$ cat config.mk
export PLATFORM = asap7
export DESIGN_NAME = cic3_echip_65
export DESIGN_NICKNAME = d
export VERILOG_FILES = /design/src/rtl/cic3_pkg.sv /design/src/rtl/cic_comb_stage.sv /design/src/rtl/cic3_echip_65.sv
export SDC_FILE = /design/constraint.sdc
export NUM_CORES = 1
export LEC_CHECK = 0
export BUFFER_PORTS_ARGS = -buffer_cell BUFx2_ASAP7_75t_R
export CAP_MARGIN = 25
export CORE_ASPECT_RATIO = 1.1
export CORE_MARGIN = 1.2
export CORE_UTILIZATION = 55
export CORNER = BC
export DETAILED_ROUTE_END_ITERATION = 8
export MAX_ROUTING_LAYER = M5
export PLACE_DENSITY = 0.74
export SLEW_MARGIN = 20
export SYNTH_ARGS = -nofsm -noshare
export SYNTH_HDL_FRONTEND = slang
export SYNTH_SLANG_ARGS = --single-unit
$ cat constraint.sdc
# times in ps, capacitances in fF
create_clock -name clk -period 1480 [get_ports clk]
set_input_delay 148 -clock clk [delete_from_list [all_inputs] [get_ports clk]]
set_output_delay 148 -clock clk [all_outputs]
set_load 5 [all_outputs]
$ cat src/rtl/cic3_pkg.sv
// cic3_pkg: shared constants and types for the third-order CIC decimator.
// The filter is fixed: order 3, decimation 16, differential delay 1,
// 14-bit two's-complement datapath. Every accumulator wraps modulo 2^14.
// The DC gain is 16^3 = 4096, so outputs stay within -4096..+4096.
package cic3_pkg;
  localparam int CIC_ORDER      = 3;
  localparam int CIC_DECIM      = 16;
  localparam int CIC_DIFF_DELAY = 1;
  localparam int CIC_WIDTH      = 14;
  localparam int CIC_CNT_W      = $clog2(CIC_DECIM);

  typedef logic signed [CIC_WIDTH-1:0] cic_word_t;
endpackage

$ cat src/rtl/cic_comb_stage.sv
// cic_comb_stage: one CIC differentiator running at the decimated rate.
//   clk      : modulator clock
//   reset_n  : async active-low reset, clears the delay register
//   i_en     : decimation strobe; the delay register loads only when it is high
//   i_x      : stage input, taken from the previous stage
//   o_y      : i_x - (i_x captured on the previous strobe); combinational
module cic_comb_stage
  import cic3_pkg::*;
(
  input  logic      clk,
  input  logic      reset_n,
  input  logic      i_en,
  input  cic_word_t i_x,
  output cic_word_t o_y
);

  cic_word_t r_d;

  always_ff @(posedge clk or negedge reset_n) begin
    if (!reset_n)  r_d <= '0;
    else if (i_en) r_d <= i_x;
  end

  assign o_y = i_x - r_d;

endmodule

$ cat src/rtl/cic3_echip_65.sv
// cic3_echip_65: third-order CIC decimator (R=16, M=1). It converts the 1-bit
// sigma-delta stream into 14-bit signed PCM words.
//   clk      : modulator clock; all state updates on its rising edge
//   reset_n  : async active-low reset, clears every register
//   in       : modulator bit, 1 -> +1, 0 -> -1
//   out      : filtered word, updated once every 16 clocks and held between updates
// Integrators run at the input rate. The comb chain is combinational off i3.
// Its delay registers and the output register load on the cnt==15 edge.
module cic3_echip_65
  import cic3_pkg::*;
(
  input  logic             clk,
  input  logic             reset_n,
  input  logic             in,
  output logic signed [13:0] out
);

  cic_word_t              r_i1, r_i2, r_i3;
  logic [CIC_CNT_W-1:0]   r_cnt;
  cic_word_t              r_out;
  cic_word_t              w_x;
  logic                   w_dump;
  cic_word_t              w_c [CIC_ORDER+1];

  assign w_x    = in ? 14'sd1 : -14'sd1;
  assign w_dump = (r_cnt == CIC_CNT_W'(CIC_DECIM - 1));

  // Each integrator adds the pre-edge value of the stage before it. Wrap is
  // harmless because the comb differences cancel the overflow exactly.
  always_ff @(posedge clk or negedge reset_n) begin
    if (!reset_n) begin
      r_i1  <= '0;
      r_i2  <= '0;
      r_i3  <= '0;
      r_cnt <= '0;
    end else begin
      r_i1  <= r_i1 + w_x;
      r_i2  <= r_i2 + r_i1;
      r_i3  <= r_i3 + r_i2;
      r_cnt <= r_cnt + 1'b1;
    end
  end

  assign w_c[0] = r_i3;

  for (genvar g = 0; g < CIC_ORDER; g++) begin : g_comb
    cic_comb_stage u_stage (
      .clk     (clk),
      .reset_n (reset_n),
      .i_en    (w_dump),
      .i_x     (w_c[g]),
      .o_y     (w_c[g+1])
    );
  end

  always_ff @(posedge clk or negedge reset_n) begin
    if (!reset_n)    r_out <= '0;
    else if (w_dump) r_out <= w_c[CIC_ORDER];
  end

  assign out = r_out;

endmodule

# Yosys cells after proc, flatten, opt, wreduce, memory -nomap -nowiden
# Index checks and enable logic that the tools add are counted.
dict set report totals {
  reg_bits 102
  input_bits 3
  out_inout_bits 14
  elab_cells 17
}
dict set report classes {
  add_sub_neg 7
  eq_ne 1
  muxes 1
}
# op count
set ops {}
lappend ops {{$add 14x14->14} 3}
lappend ops {{$sub 14x14->14} 3}
lappend ops {{$mux 14} 1}
lappend ops {{$add 4x1->4 const B} 1}
lappend ops {{$eq 4x4->1 const B} 1}

# Depth between registers and ports, before layout
# Gate-level depths: netlist of run 1.
dict set report logic_depth {
  depth_word 3
  depth_mapped 21
  mapped_depth_nobuf 21
}

# Modules after synthesis
# Synthesis of run 1 repeated with hierarchy kept, for this count alone.
dict set report hier_totals {
  cells_unflattened 936
  hier_area_um2 131.103
}
# module n_inst cells_each area_each_um2 seq_area_each_um2
set modules_own_cells {}
lappend modules_own_cells {cic3_echip_65 1 459 66.718 22.745}
lappend modules_own_cells {cic_comb_stage 3 159 21.462 5.307}

# Worst setup path after synthesis of run 1
# Ideal clock, no wire load.
dict set report synth_path {
  kind {register to register}
  startpoint {register r_i3[0]}
  endpoint {register r_out[13] (netlist: out[13])}
  setup_time_ps 14.7
  arrival_time_ps 531.9
  required_time_ps 1465.3
  path_slack_ps 933.4
  path_stages_with_launch 22
  n_path_buf 1
  period_less_slack_ps 546.6
  path_cell_list {DFFASRHQNx1 BUFx2 AND2x2 FAx1 FAx1 INVx1 FAx1 FAx1 INVx1 FAx1 FAx1 INVx1 FAx1 INVx1 FAx1 INVx1 MAJx2 AO221x1 AO222x2 AO31x2 XNOR2x1 AO21x2}
}
dict set report synth_via {
  elab_chain_cells 3
}
# item line
set synth_lines {}
lappend synth_lines {{start, declared} cic3_echip_65.sv:18} ;# cic_word_t r_i1, r_i2, r_i3;
lappend synth_lines {{start signal, assigned} cic3_echip_65.sv:39} ;# r_i3 <= r_i3 + r_i2;
lappend synth_lines {{$sub 14x14->14} cic_comb_stage.sv:24} ;# assign o_y = i_x - r_d;
lappend synth_lines {{via g_comb[0].u_stage.o_y[1]} cic_comb_stage.sv:14} ;# output cic_word_t o_y
lappend synth_lines {{$sub 14x14->14} cic_comb_stage.sv:24}
lappend synth_lines {{via g_comb[1].u_stage.o_y[4]} cic_comb_stage.sv:14}
lappend synth_lines {{$sub 14x14->14} cic_comb_stage.sv:24}
lappend synth_lines {{end signal, assigned} cic3_echip_65.sv:58} ;# else if (w_dump) r_out <= w_c[CIC_ORDER];
lappend synth_lines {{end, declared} cic3_echip_65.sv:20} ;# cic_word_t r_out;
# The timed path passes the listed nets, and every way through them passes these cells.
# A chain may end at the register's enable or synchronous reset.

# Final worst setup path of run 1
# Same ends and word-level chain as after synthesis.

==> results of run 1 <==
-- kinds of logic after synthesis --
logic type	share of synthesized area [%]
compound gates	16.29
xor+xnor	15.68
fa+ha+maj	9.501
buf+inv	6.691
flops	36.89
other cells	0.04173
simple gates	14.91
-- layer usage --
metal	part of all wire, %	wire length [um]	GRT usage [%]
M2	39	584	16.25
M3	55	834	16.57
M4	5.1	77	1.379
M5	1.3	19	1.512
M6	0	0	-
M7	0	0	-
-- Yosys cell counts, drive strengths merged --
cell type | instances | area (um^2)
AND2 | 40 | 3.499
OR4 | 12 | 1.225
AOI221 | 1 | 0.2041
AO211 | 2 | 0.4666
BUF | 37 | 2.872
AO221 | 7 | 1.021
AO21 | 44 | 3.864
TIEHI | 1 | 0.04374
OA33 | 1 | 0.1458
OA222 | 1 | 0.1750
AOI21 | 5 | 0.5832
OR2 | 13 | 1.137
OA211 | 12 | 1.400
AO33 | 2 | 0.2916
OR3 | 21 | 1.852
AOI211 | 2 | 0.3499
AND5 | 3 | 0.3499
AO222 | 2 | 0.3499
INV | 93 | 4.141
AO31 | 1 | 0.2333
OR5 | 2 | 0.2333
AO32 | 2 | 0.2479
OAI21 | 7 | 0.8165
FA | 25 | 5.103
AND4 | 6 | 0.6124
MAJ | 37 | 4.855
AND3 | 13 | 1.137
AOI22 | 5 | 0.7290
AO22 | 10 | 1.312
NAND2 | 40 | 3.499
XNOR2 | 70 | 11.28
NOR2 | 22 | 1.925
DFFASRHQN | 102 | 38.67
XOR2 | 32 | 5.147
NAND3 | 1 | 0.1604
OA22 | 2 | 0.2916
OA21 | 45 | 4.593
-- state kept, by name, summed over array words and instances (netlist names) --
signal and cells:
r_i3 14, r_i2 14, r_i1 14, g_comb.u_stage.r_d 42, out 14, r_cnt 4
-- area by class of cell --
type                            count  area, um^2  share of cell area, %
Tie cell                          102       4.461                  3.973
Sequential cell                   102       38.67                  34.44
Multi-Input combinational cell    488       59.09                  52.63
Inverter                           93       4.141                  3.688
Tap cell                          106       3.091                  2.753
Clock inverter                      3      0.2479                 0.2207
Timing Repair Buffer               18       1.341                  1.195
Clock buffer                       12       1.239                  1.104
-- through the flow --
stage / instance area [um^2] / util, % / setup slack (ps)
2_1_floorplan: 109.2 / - / 933.4
3_3_place_gp: 110.8 / 59.25 / 903.0
3_5_place_dp: 110.8 / 59.25 / 891.9
4_1_cts: 112.3 / 60.04 / 888.3
5_1_grt: 112.3 / 60.04 / 865.7
6_report: 112.3 / 60.04 / 890.7
-- worst max-delay path, stage by stage (launching register included) --
cell	delay, ps
DFFASRHQNx1	62
AND2x2	25
FAx1	55
FAx1	24
INVx1	13
FAx1	41
FAx1	39
INVx1	21
FAx1	61
FAx1	29
INVx1	13
FAx1	18
INVx1	17
FAx1	25
INVx1	12
MAJx2	23
AO221x1	23
AO222x2	31
AO31x2	17
XNOR2x1	8
AO21x2	16
-- how the worst min path moves through the flow --
| stage | endpoint | slack (ps) | cells past startpoint |
|---|---|---|---|
| 6_report | r_cnt[0]$_DFF_PN0_ | 40 | 0 |
| 3_5_place_dp | r_cnt[0]$_DFF_PN0_ | 43 | 0 |
| 3_3_place_gp | r_cnt[0]$_DFF_PN0_ | 42 | 0 |
| 2_1_floorplan | r_cnt[0]$_DFF_PN0_ | 40 | 0 |
| 4_1_cts | r_cnt[0]$_DFF_PN0_ | 41 | 0 |
| 5_1_grt | r_cnt[0]$_DFF_PN0_ | 41 | 0 |
==> metrics.cfg, run 1 <==
[layout]
nets = 842
layout.cells.non_filler = 924
diodes = 0
n_fill_cell = 931
syn_to_final_growth_pct = 7.122
drive_gt1_share_pct = 35.94
layout_common_cells = DFFASRHQNx1, TIEHIx1, INVx1

[clock_tree]
clock_sinks = 102
ctsHoldBuffers = 0
path_clk_slew_ps = 21
cts_buffer_depth = 2
clkLatencyLatePin_ps = 50
cts_buffers = 9
cts.repair.resized = 0
cts_tree = done
clock-root-buffer = BUFx4
postCtsSetupRepairBufs = 0
cts_htree_levels = 3

[timing]
setup_viol = 0
tightest_slew_ps = 174.9
final.setup.tns_ps = 0
max-slew-margin-rel_pct = 45.34
hold_viol_final = 0
finalCritPeriodShare_pct = 39.82
hold_ws_ps = 40.33
rsz0062_at_grt = false
fin_skew_ps = 3.483
finalCriticalPeriod_ps = 589.3
fmax_ghz = 1.697
finalMaxSlewViolations = 0

[die]
rows = 53
dieArea_um2 = 262.7
start_util_pct = 56.05
die_h_um = 16.88
io-pin-count = 17
core_area_um2 = 187.0
die_width_um = 15.56

[global_routing]
grt_util_all_layers_pct = 9.630
overflow = 0
grt_start_max_net_pins = 59
grt_pass1_wl_um = 2642
grt_pass1_vias = 5956

[setup_path]
worstSetupStartpoint = r_i3[0]$_DFF_PN0_
crit_path_start_kind = register
cp-end-kind = register
cp.required_ps = 1517
regToRegStartpoint = r_i3[0]$_DFF_PN0_
critPathCapture = out[13]$_DFFE_PN0P_
r2r_setup_slack_ps = 891
ff2ff_path_depth = 20
worstPathArrival_ps = 626
worstSetupPathType = reg2reg
rr_endpoint = out[13]$_DFFE_PN0P_
cp_max_fo = 6

[run]
drv_cap = 0

[placed_design]
port_buffers = 16
dp.cells = 909
place.gp.congestion = 0.6180
hpwlAfterDp_um = 1131

[synthesis]
synth_area_per_cell_um2 = 0.1454
ys_seq_area_share_pct = 36.89
synth_seq_cells = 102
synth_cell_types = 46
ys_warn_count = 1
netlist_area_um2 = 104.8
syn_inst = 721

[route]
drt_iter0_drc = 181
totalWireLength_um = 1516
vias = 6296
drcViolationCount = 0
viasPerCell = 6.814
antenna_left = 0
first_pass_iters = 4
wl_per_cell_um = 1.641

[status]
status = finished clean

[min_path]
min_path_type = reg2reg
min-delay-start = r_cnt[0]$_DFF_PN0_

Power of run 1 is left out: the tool's default activity adds up to more than one toggle a clock period on the data nets, which glitch-free logic cannot reach.
==> run 2, diff against run 1 <==
- clock period: 1480 -> 610 ps (I/O delays scaled with it)
==> run 2 against run 1 <==
Critical path depth grew 1. Fmax grew 1.2%. Flip-flop and latch count is the same. Clock-buffer cell count shrank 2. Worst setup slack lost 860 ps.
==> metrics.cfg, run 2 (same netlist as run 1, synthesis figures left out) <==
[status]
status = finished clean

[clock_tree]
cts_buffer_depth = 2  ; unchanged
cts.repair.resized = 0  ; unchanged
postCtsSetupRepairBufs = 0  ; unchanged
path_clk_slew_ps = 23  ; +2 ps
clock-root-buffer = BUFx4
cts_buffers = 9  ; unchanged
clock_sinks = 102  ; unchanged
ctsHoldBuffers = 0  ; unchanged
cts_htree_levels = 3  ; unchanged
clkLatencyLatePin_ps = 52  ; +2 ps
cts_tree = done

[global_routing]
grt_pass1_vias = 6096  ; +2.4%
grt_pass1_wl_um = 2731  ; +3.4%
grt_util_all_layers_pct = 9.990  ; +0.36 points
overflow = 0  ; unchanged
grt_start_max_net_pins = 68  ; +15%

[timing]
final.setup.tns_ps = 0  ; unchanged
setup_viol = 0  ; unchanged
hold_viol_final = 0  ; unchanged
fmax_ghz = 1.718  ; +1.2%
finalMaxSlewViolations = 0  ; unchanged
tightest_slew_ps = 154.3  ; -20.62 ps
finalCritPeriodShare_pct = 95.42  ; +56 points
max-slew-margin-rel_pct = 51.79  ; +6.4 points
finalCriticalPeriod_ps = 582.1  ; -7.226 ps
fin_skew_ps = 4.701  ; +1.218 ps
rsz0062_at_grt = false
hold_ws_ps = 23.62  ; -16.70 ps

[layout]
nets = 846  ; +0.48%
n_fill_cell = 965  ; +3.7%
largest_reg_flops = 42  ; unchanged
layout.cells.non_filler = 929  ; +0.54%
utilization_pct = 60.79  ; +0.75 points
drive_gt1_share_pct = 36.33  ; +0.39 points
largest-register = g_comb.u_stage.r_d
diodes = 0  ; unchanged
syn_to_final_growth_pct = 8.457
layout_common_cells = DFFASRHQNx1, TIEHIx1, INVx1

[placed_design]
place.gp.congestion = 0.6089  ; -1.5%
hpwlAfterDp_um = 1166  ; +3.1%
port_buffers = 16  ; unchanged
dp.cells = 910  ; +0.11%

[setup_path]
regToRegStartpoint = g_comb[0].u_stage.r_d[0]$_DFFE_PN0P_
worstPathArrival_ps = 620  ; -6 ps
worstSetupStartpoint = g_comb[0].u_stage.r_d[0]$_DFFE_PN0P_
crit_path_start_kind = register
cp_max_fo = 6  ; unchanged
cp.required_ps = 648  ; -869 ps
worstSetupPathType = reg2reg
cp-end-kind = register

[route]
wl_m4_um = 93  ; +21%
wl_per_cell_um = 1.679  ; +2.3%
drt_iter0_drc = 182  ; +0.55%
first_pass_iters = 4  ; unchanged
drcViolationCount = 0  ; unchanged
antenna_left = 0  ; unchanged
vias = 6341  ; +0.71%
wl_m3_um = 860  ; +3.1%
totalWireLength_um = 1560  ; +2.9%
wirelength_m2_um = 576  ; -1.4%
viasPerCell = 6.826  ; +0.17%

[die]
io-pin-count = 17  ; unchanged
dieArea_um2 = 262.7  ; unchanged
die_h_um = 16.88  ; unchanged
start_util_pct = 56.05  ; unchanged
rows = 53  ; unchanged
die_width_um = 15.56  ; unchanged
core_area_um2 = 187.0  ; unchanged

[min_path]
min_path_type = in2async

[run]
drv_cap = 0  ; unchanged

run 2: changes by cell type in the layout (fill, tap and decap cells not counted), sizes merged:
cell	previous run	this run
INV	96	97
BUF	30	32
CKINVDC	0	2
run 2: metal layers:
| layer | GRT usage, % | share of wire (%) | vias to the layer above |
|---|---|---|---|
| M3 | 16.88 | 55 | 236 |
| M7 | - | 0 | - |
| M5 | 2.151 | 1.9 | 0 |
| M4 | 1.423 | 6.0 | 24 |
| M2 | 16.72 | 37 | 3665 |
| M1 | - | - | 2416 |
| M6 | - | 0 | 0 |
run 2: stage by stage:
stage               setup slack [ps]  cell area, um^2
floorplan                      63.42            109.2
global placement               40.96            110.9
detailed placement             31.80            110.9
CTS                            27.46            113.1
global route                   2.997            113.7
finish                         27.94            113.7
run 2: layout make-up:
type / instances / area [um^2] / share of cell area (%)
flip-flops and latches: 102 / 38.67 / 34.01
inverters: 93 / 4.141 / 3.642
well taps: 106 / 3.091 / 2.719
clock inverters: 6 / 1.035 / 0.9106
multi-input cells: 488 / 59.09 / 51.98
tie cells: 102 / 4.461 / 3.925
repair buffers: 22 / 2.041 / 1.796
clock buffers: 10 / 1.152 / 1.013
run 2: final timing paths:
check / slack (ps) / cells after the start / endpoint
max: 28 / 21 / out[13]$_DFFE_PN0P_
min: 24 / 1 / out[0]$_DFFE_PN0P_
max reg2reg: 28 / 21 / out[13]$_DFFE_PN0P_
min reg2reg: 41 / 0 / r_cnt[0]$_DFF_PN0_
max in group asynchronous: 458 / 3 / out[2]$_DFFE_PN0P_
min in group clk: 40 / 2 / r_i1[9]$_DFF_PN0_
run 2: worst max-delay path, cell delays in order (launching register included):
cell and delay (ps):
DFFASRHQNx1 46, INVx1 13, AND2x2 19, FAx1 55
FAx1 24, INVx1 13, FAx1 43, FAx1 39
INVx1 21, FAx1 60, FAx1 28, INVx1 13
FAx1 17, INVx1 17, FAx1 25, INVx1 13
MAJx2 24, AO221x1 23, AO222x2 31, AO31x2 17
XNOR2x1 8, AO21x2 15
Power of run 2 is left out for the same reason.
==> run 3, diff against run 2 <==
- MAX_ROUTING_LAYER: M5 -> unset
==> run 3 against run 2 <==
Clock-buffer cell count is the same. Design area stayed put. Register-to-register slack hardly changed. Global-route usage fell by 2.5 points. Sequential share of layout area did not move. Routed wire length shrank 0.51%. Critical path type unchanged. Largest cell class unchanged.
==> metrics.cfg, run 3 (same netlist as run 1, synthesis figures left out) <==
[run]
drv_cap = 0  ; unchanged

[setup_path]
cp.required_ps = 647  ; about the same
critPathBufInv = 6  ; unchanged
worstSetupPathType = reg2reg
slowest_stage = FAx1
r2r_setup_slack_ps = 28  ; about the same
ff2ff_path_depth = 21  ; unchanged
crit_chain = INVx1 -> AND2x2 -> FAx1 -> FAx1 -> INVx1 -> FAx1 -> FAx1 -> INVx1 -> FAx1 -> FAx1 -> INVx1 -> FAx1 -> INVx1 -> FAx1 -> INVx1 -> MAJx2 -> AO221x1 -> AO222x2 -> AO31x2 -> XNOR2x1 -> AO21x2
slowest_delay_ps = 60  ; about the same
crit_family = adder cells
worstPathArrival_ps = 620  ; about the same
regToRegStartpoint = g_comb[0].u_stage.r_d[0]$_DFFE_PN0P_
cp_common_cell = FAx1
rr_endpoint = out[13]$_DFFE_PN0P_
cp_max_fo = 6  ; unchanged
crit_path_start_kind = register
cp-end-kind = register

[layout]
n_fill_cell = 979  ; +1.5%
multi_input_area_um2 = 59.09  ; unchanged
drive_gt1_share_pct = 36.33  ; unchanged
nets = 846  ; unchanged
diodes = 0  ; unchanged
largest-register = g_comb.u_stage.r_d
layout_common_cells = DFFASRHQNx1, TIEHIx1, INVx1
seqCellArea_um2 = 38.67  ; unchanged
largest_reg_flops = 42  ; unchanged
syn_to_final_growth_pct = 8.457  ; unchanged

[placed_design]
hpwlAfterDp_um = 1167  ; about the same
place.gp.congestion = 0.5617  ; -7.8%
port_buffers = 16  ; unchanged

[global_routing]
grt_util_all_layers_pct = 7.530  ; -2.5 points
grt_start_max_net_pins = 68  ; unchanged
overflow = 0  ; unchanged
grt_pass1_wl_um = 2692  ; -1.4%
grt_pass1_vias = 6081  ; -0.25%

[route]
totalWireLength_um = 1552  ; -0.51%
wl_m4_um = 98  ; +5.4%
wirelength_m2_um = 571  ; -0.87%
viasPerCell = 6.789  ; -0.54%
drt_iter0_drc = 137  ; -25%
wl_m3_um = 856  ; -0.47%
vias = 6307  ; -0.54%
first_pass_iters = 4  ; unchanged
drcViolationCount = 0  ; unchanged
wl_per_cell_um = 1.671  ; -0.51%
antenna_left = 0  ; unchanged

[timing]
finalCriticalPeriod_ps = 582.3  ; +0.2848 ps
final.setup.tns_ps = 0  ; unchanged
rsz0062_at_grt = false
tightest_slew_ps = 150.8  ; -3.456 ps
hold_viol_final = 0  ; unchanged
max-slew-margin-rel_pct = 52.87  ; +1.1 points
fmax_ghz = 1.717  ; about the same
finalMaxSlewViolations = 0  ; unchanged
setup_viol = 0  ; unchanged
fin_skew_ps = 3.772  ; -0.9294 ps
finalCritPeriodShare_pct = 95.47  ; about the same

[clock_tree]
cts_buffer_depth = 2  ; unchanged
clock-root-buffer = BUFx4
cts.repair.resized = 0  ; unchanged
clock_sinks = 102  ; unchanged
path_clk_slew_ps = 23  ; about the same
cts_buffers = 9  ; unchanged
postCtsSetupRepairBufs = 0  ; unchanged
ctsHoldBuffers = 0  ; unchanged
cts_tree = done
clkLatencyLatePin_ps = 51  ; about the same
cts_htree_levels = 3  ; unchanged

[die]
io-pin-count = 17  ; unchanged
die_width_um = 15.56  ; unchanged
die_h_um = 16.88  ; unchanged
core_area_um2 = 187.0  ; unchanged
rows = 53  ; unchanged
dieArea_um2 = 262.7  ; unchanged
start_util_pct = 56.05  ; unchanged

[min_path]
min_path_type = in2async

[status]
status = finished clean

## run 3: cell counts in the layout (fill, tap and decap cells not counted)
No cell type changed its count.
## run 3: how the worst max path moves through the flow
stage,slack (ps),end,startpoint,cells after the start
floorplan,63,out[13]$_DFFE_PN0P_,r_i3[0]$_DFF_PN0_,21
global placement,41,out[13]$_DFFE_PN0P_,g_comb[0].u_stage.r_d[0]$_DFFE_PN0P_,21
detailed placement,31,out[13]$_DFFE_PN0P_,g_comb[0].u_stage.r_d[0]$_DFFE_PN0P_,21
CTS,26,out[13]$_DFFE_PN0P_,g_comb[0].u_stage.r_d[0]$_DFFE_PN0P_,21
global route,3,out[13]$_DFFE_PN0P_,g_comb[0].u_stage.r_d[0]$_DFFE_PN0P_,21
finish,28,out[13]$_DFFE_PN0P_,g_comb[0].u_stage.r_d[0]$_DFFE_PN0P_,21
## run 3: area by class of cell
cell class                      count  share of cell area (%)
Clock buffer                       10                   1.013
Sequential cell                   102                   34.01
Tie cell                          102                   3.925
Tap cell                          106                   2.719
Inverter                           93                   3.642
Timing Repair Buffer               22                   1.796
Clock inverter                      6                  0.9106
Multi-Input combinational cell    488                   51.98
## run 3: layer usage
layer | part of all wire [%] | vias up | track usage (%)
M1 | - | 2416 | -
M2 | 37 | 3616 | 16.28
M3 | 55 | 249 | 16.80
M4 | 6.3 | 26 | 1.557
M5 | 1.7 | 0 | 1.824
M6 | 0 | 0 | 0
M7 | 0 | - | 0
## run 3: through the flow
| step | worst slack (ps) | hold WS [ps] | area, um^2 | std cells | util [%] |
|---|---|---|---|---|---|
| 2_1_floorplan | 63.42 | 40.45 | 109.2 | 822 | - |
| 3_3_place_gp | 41.06 | 41.86 | 110.9 | 910 | 59.29 |
| 3_5_place_dp | 30.93 | 42.99 | 110.9 | 910 | 59.29 |
| 4_1_cts | 26.03 | 24.97 | 113.1 | 926 | 60.46 |
| 5_1_grt | 2.881 | 24.93 | 113.7 | 929 | 60.79 |
| 6_report | 27.66 | 23.15 | 113.7 | 929 | 60.79 |
Power of run 3 is left out for the same reason.
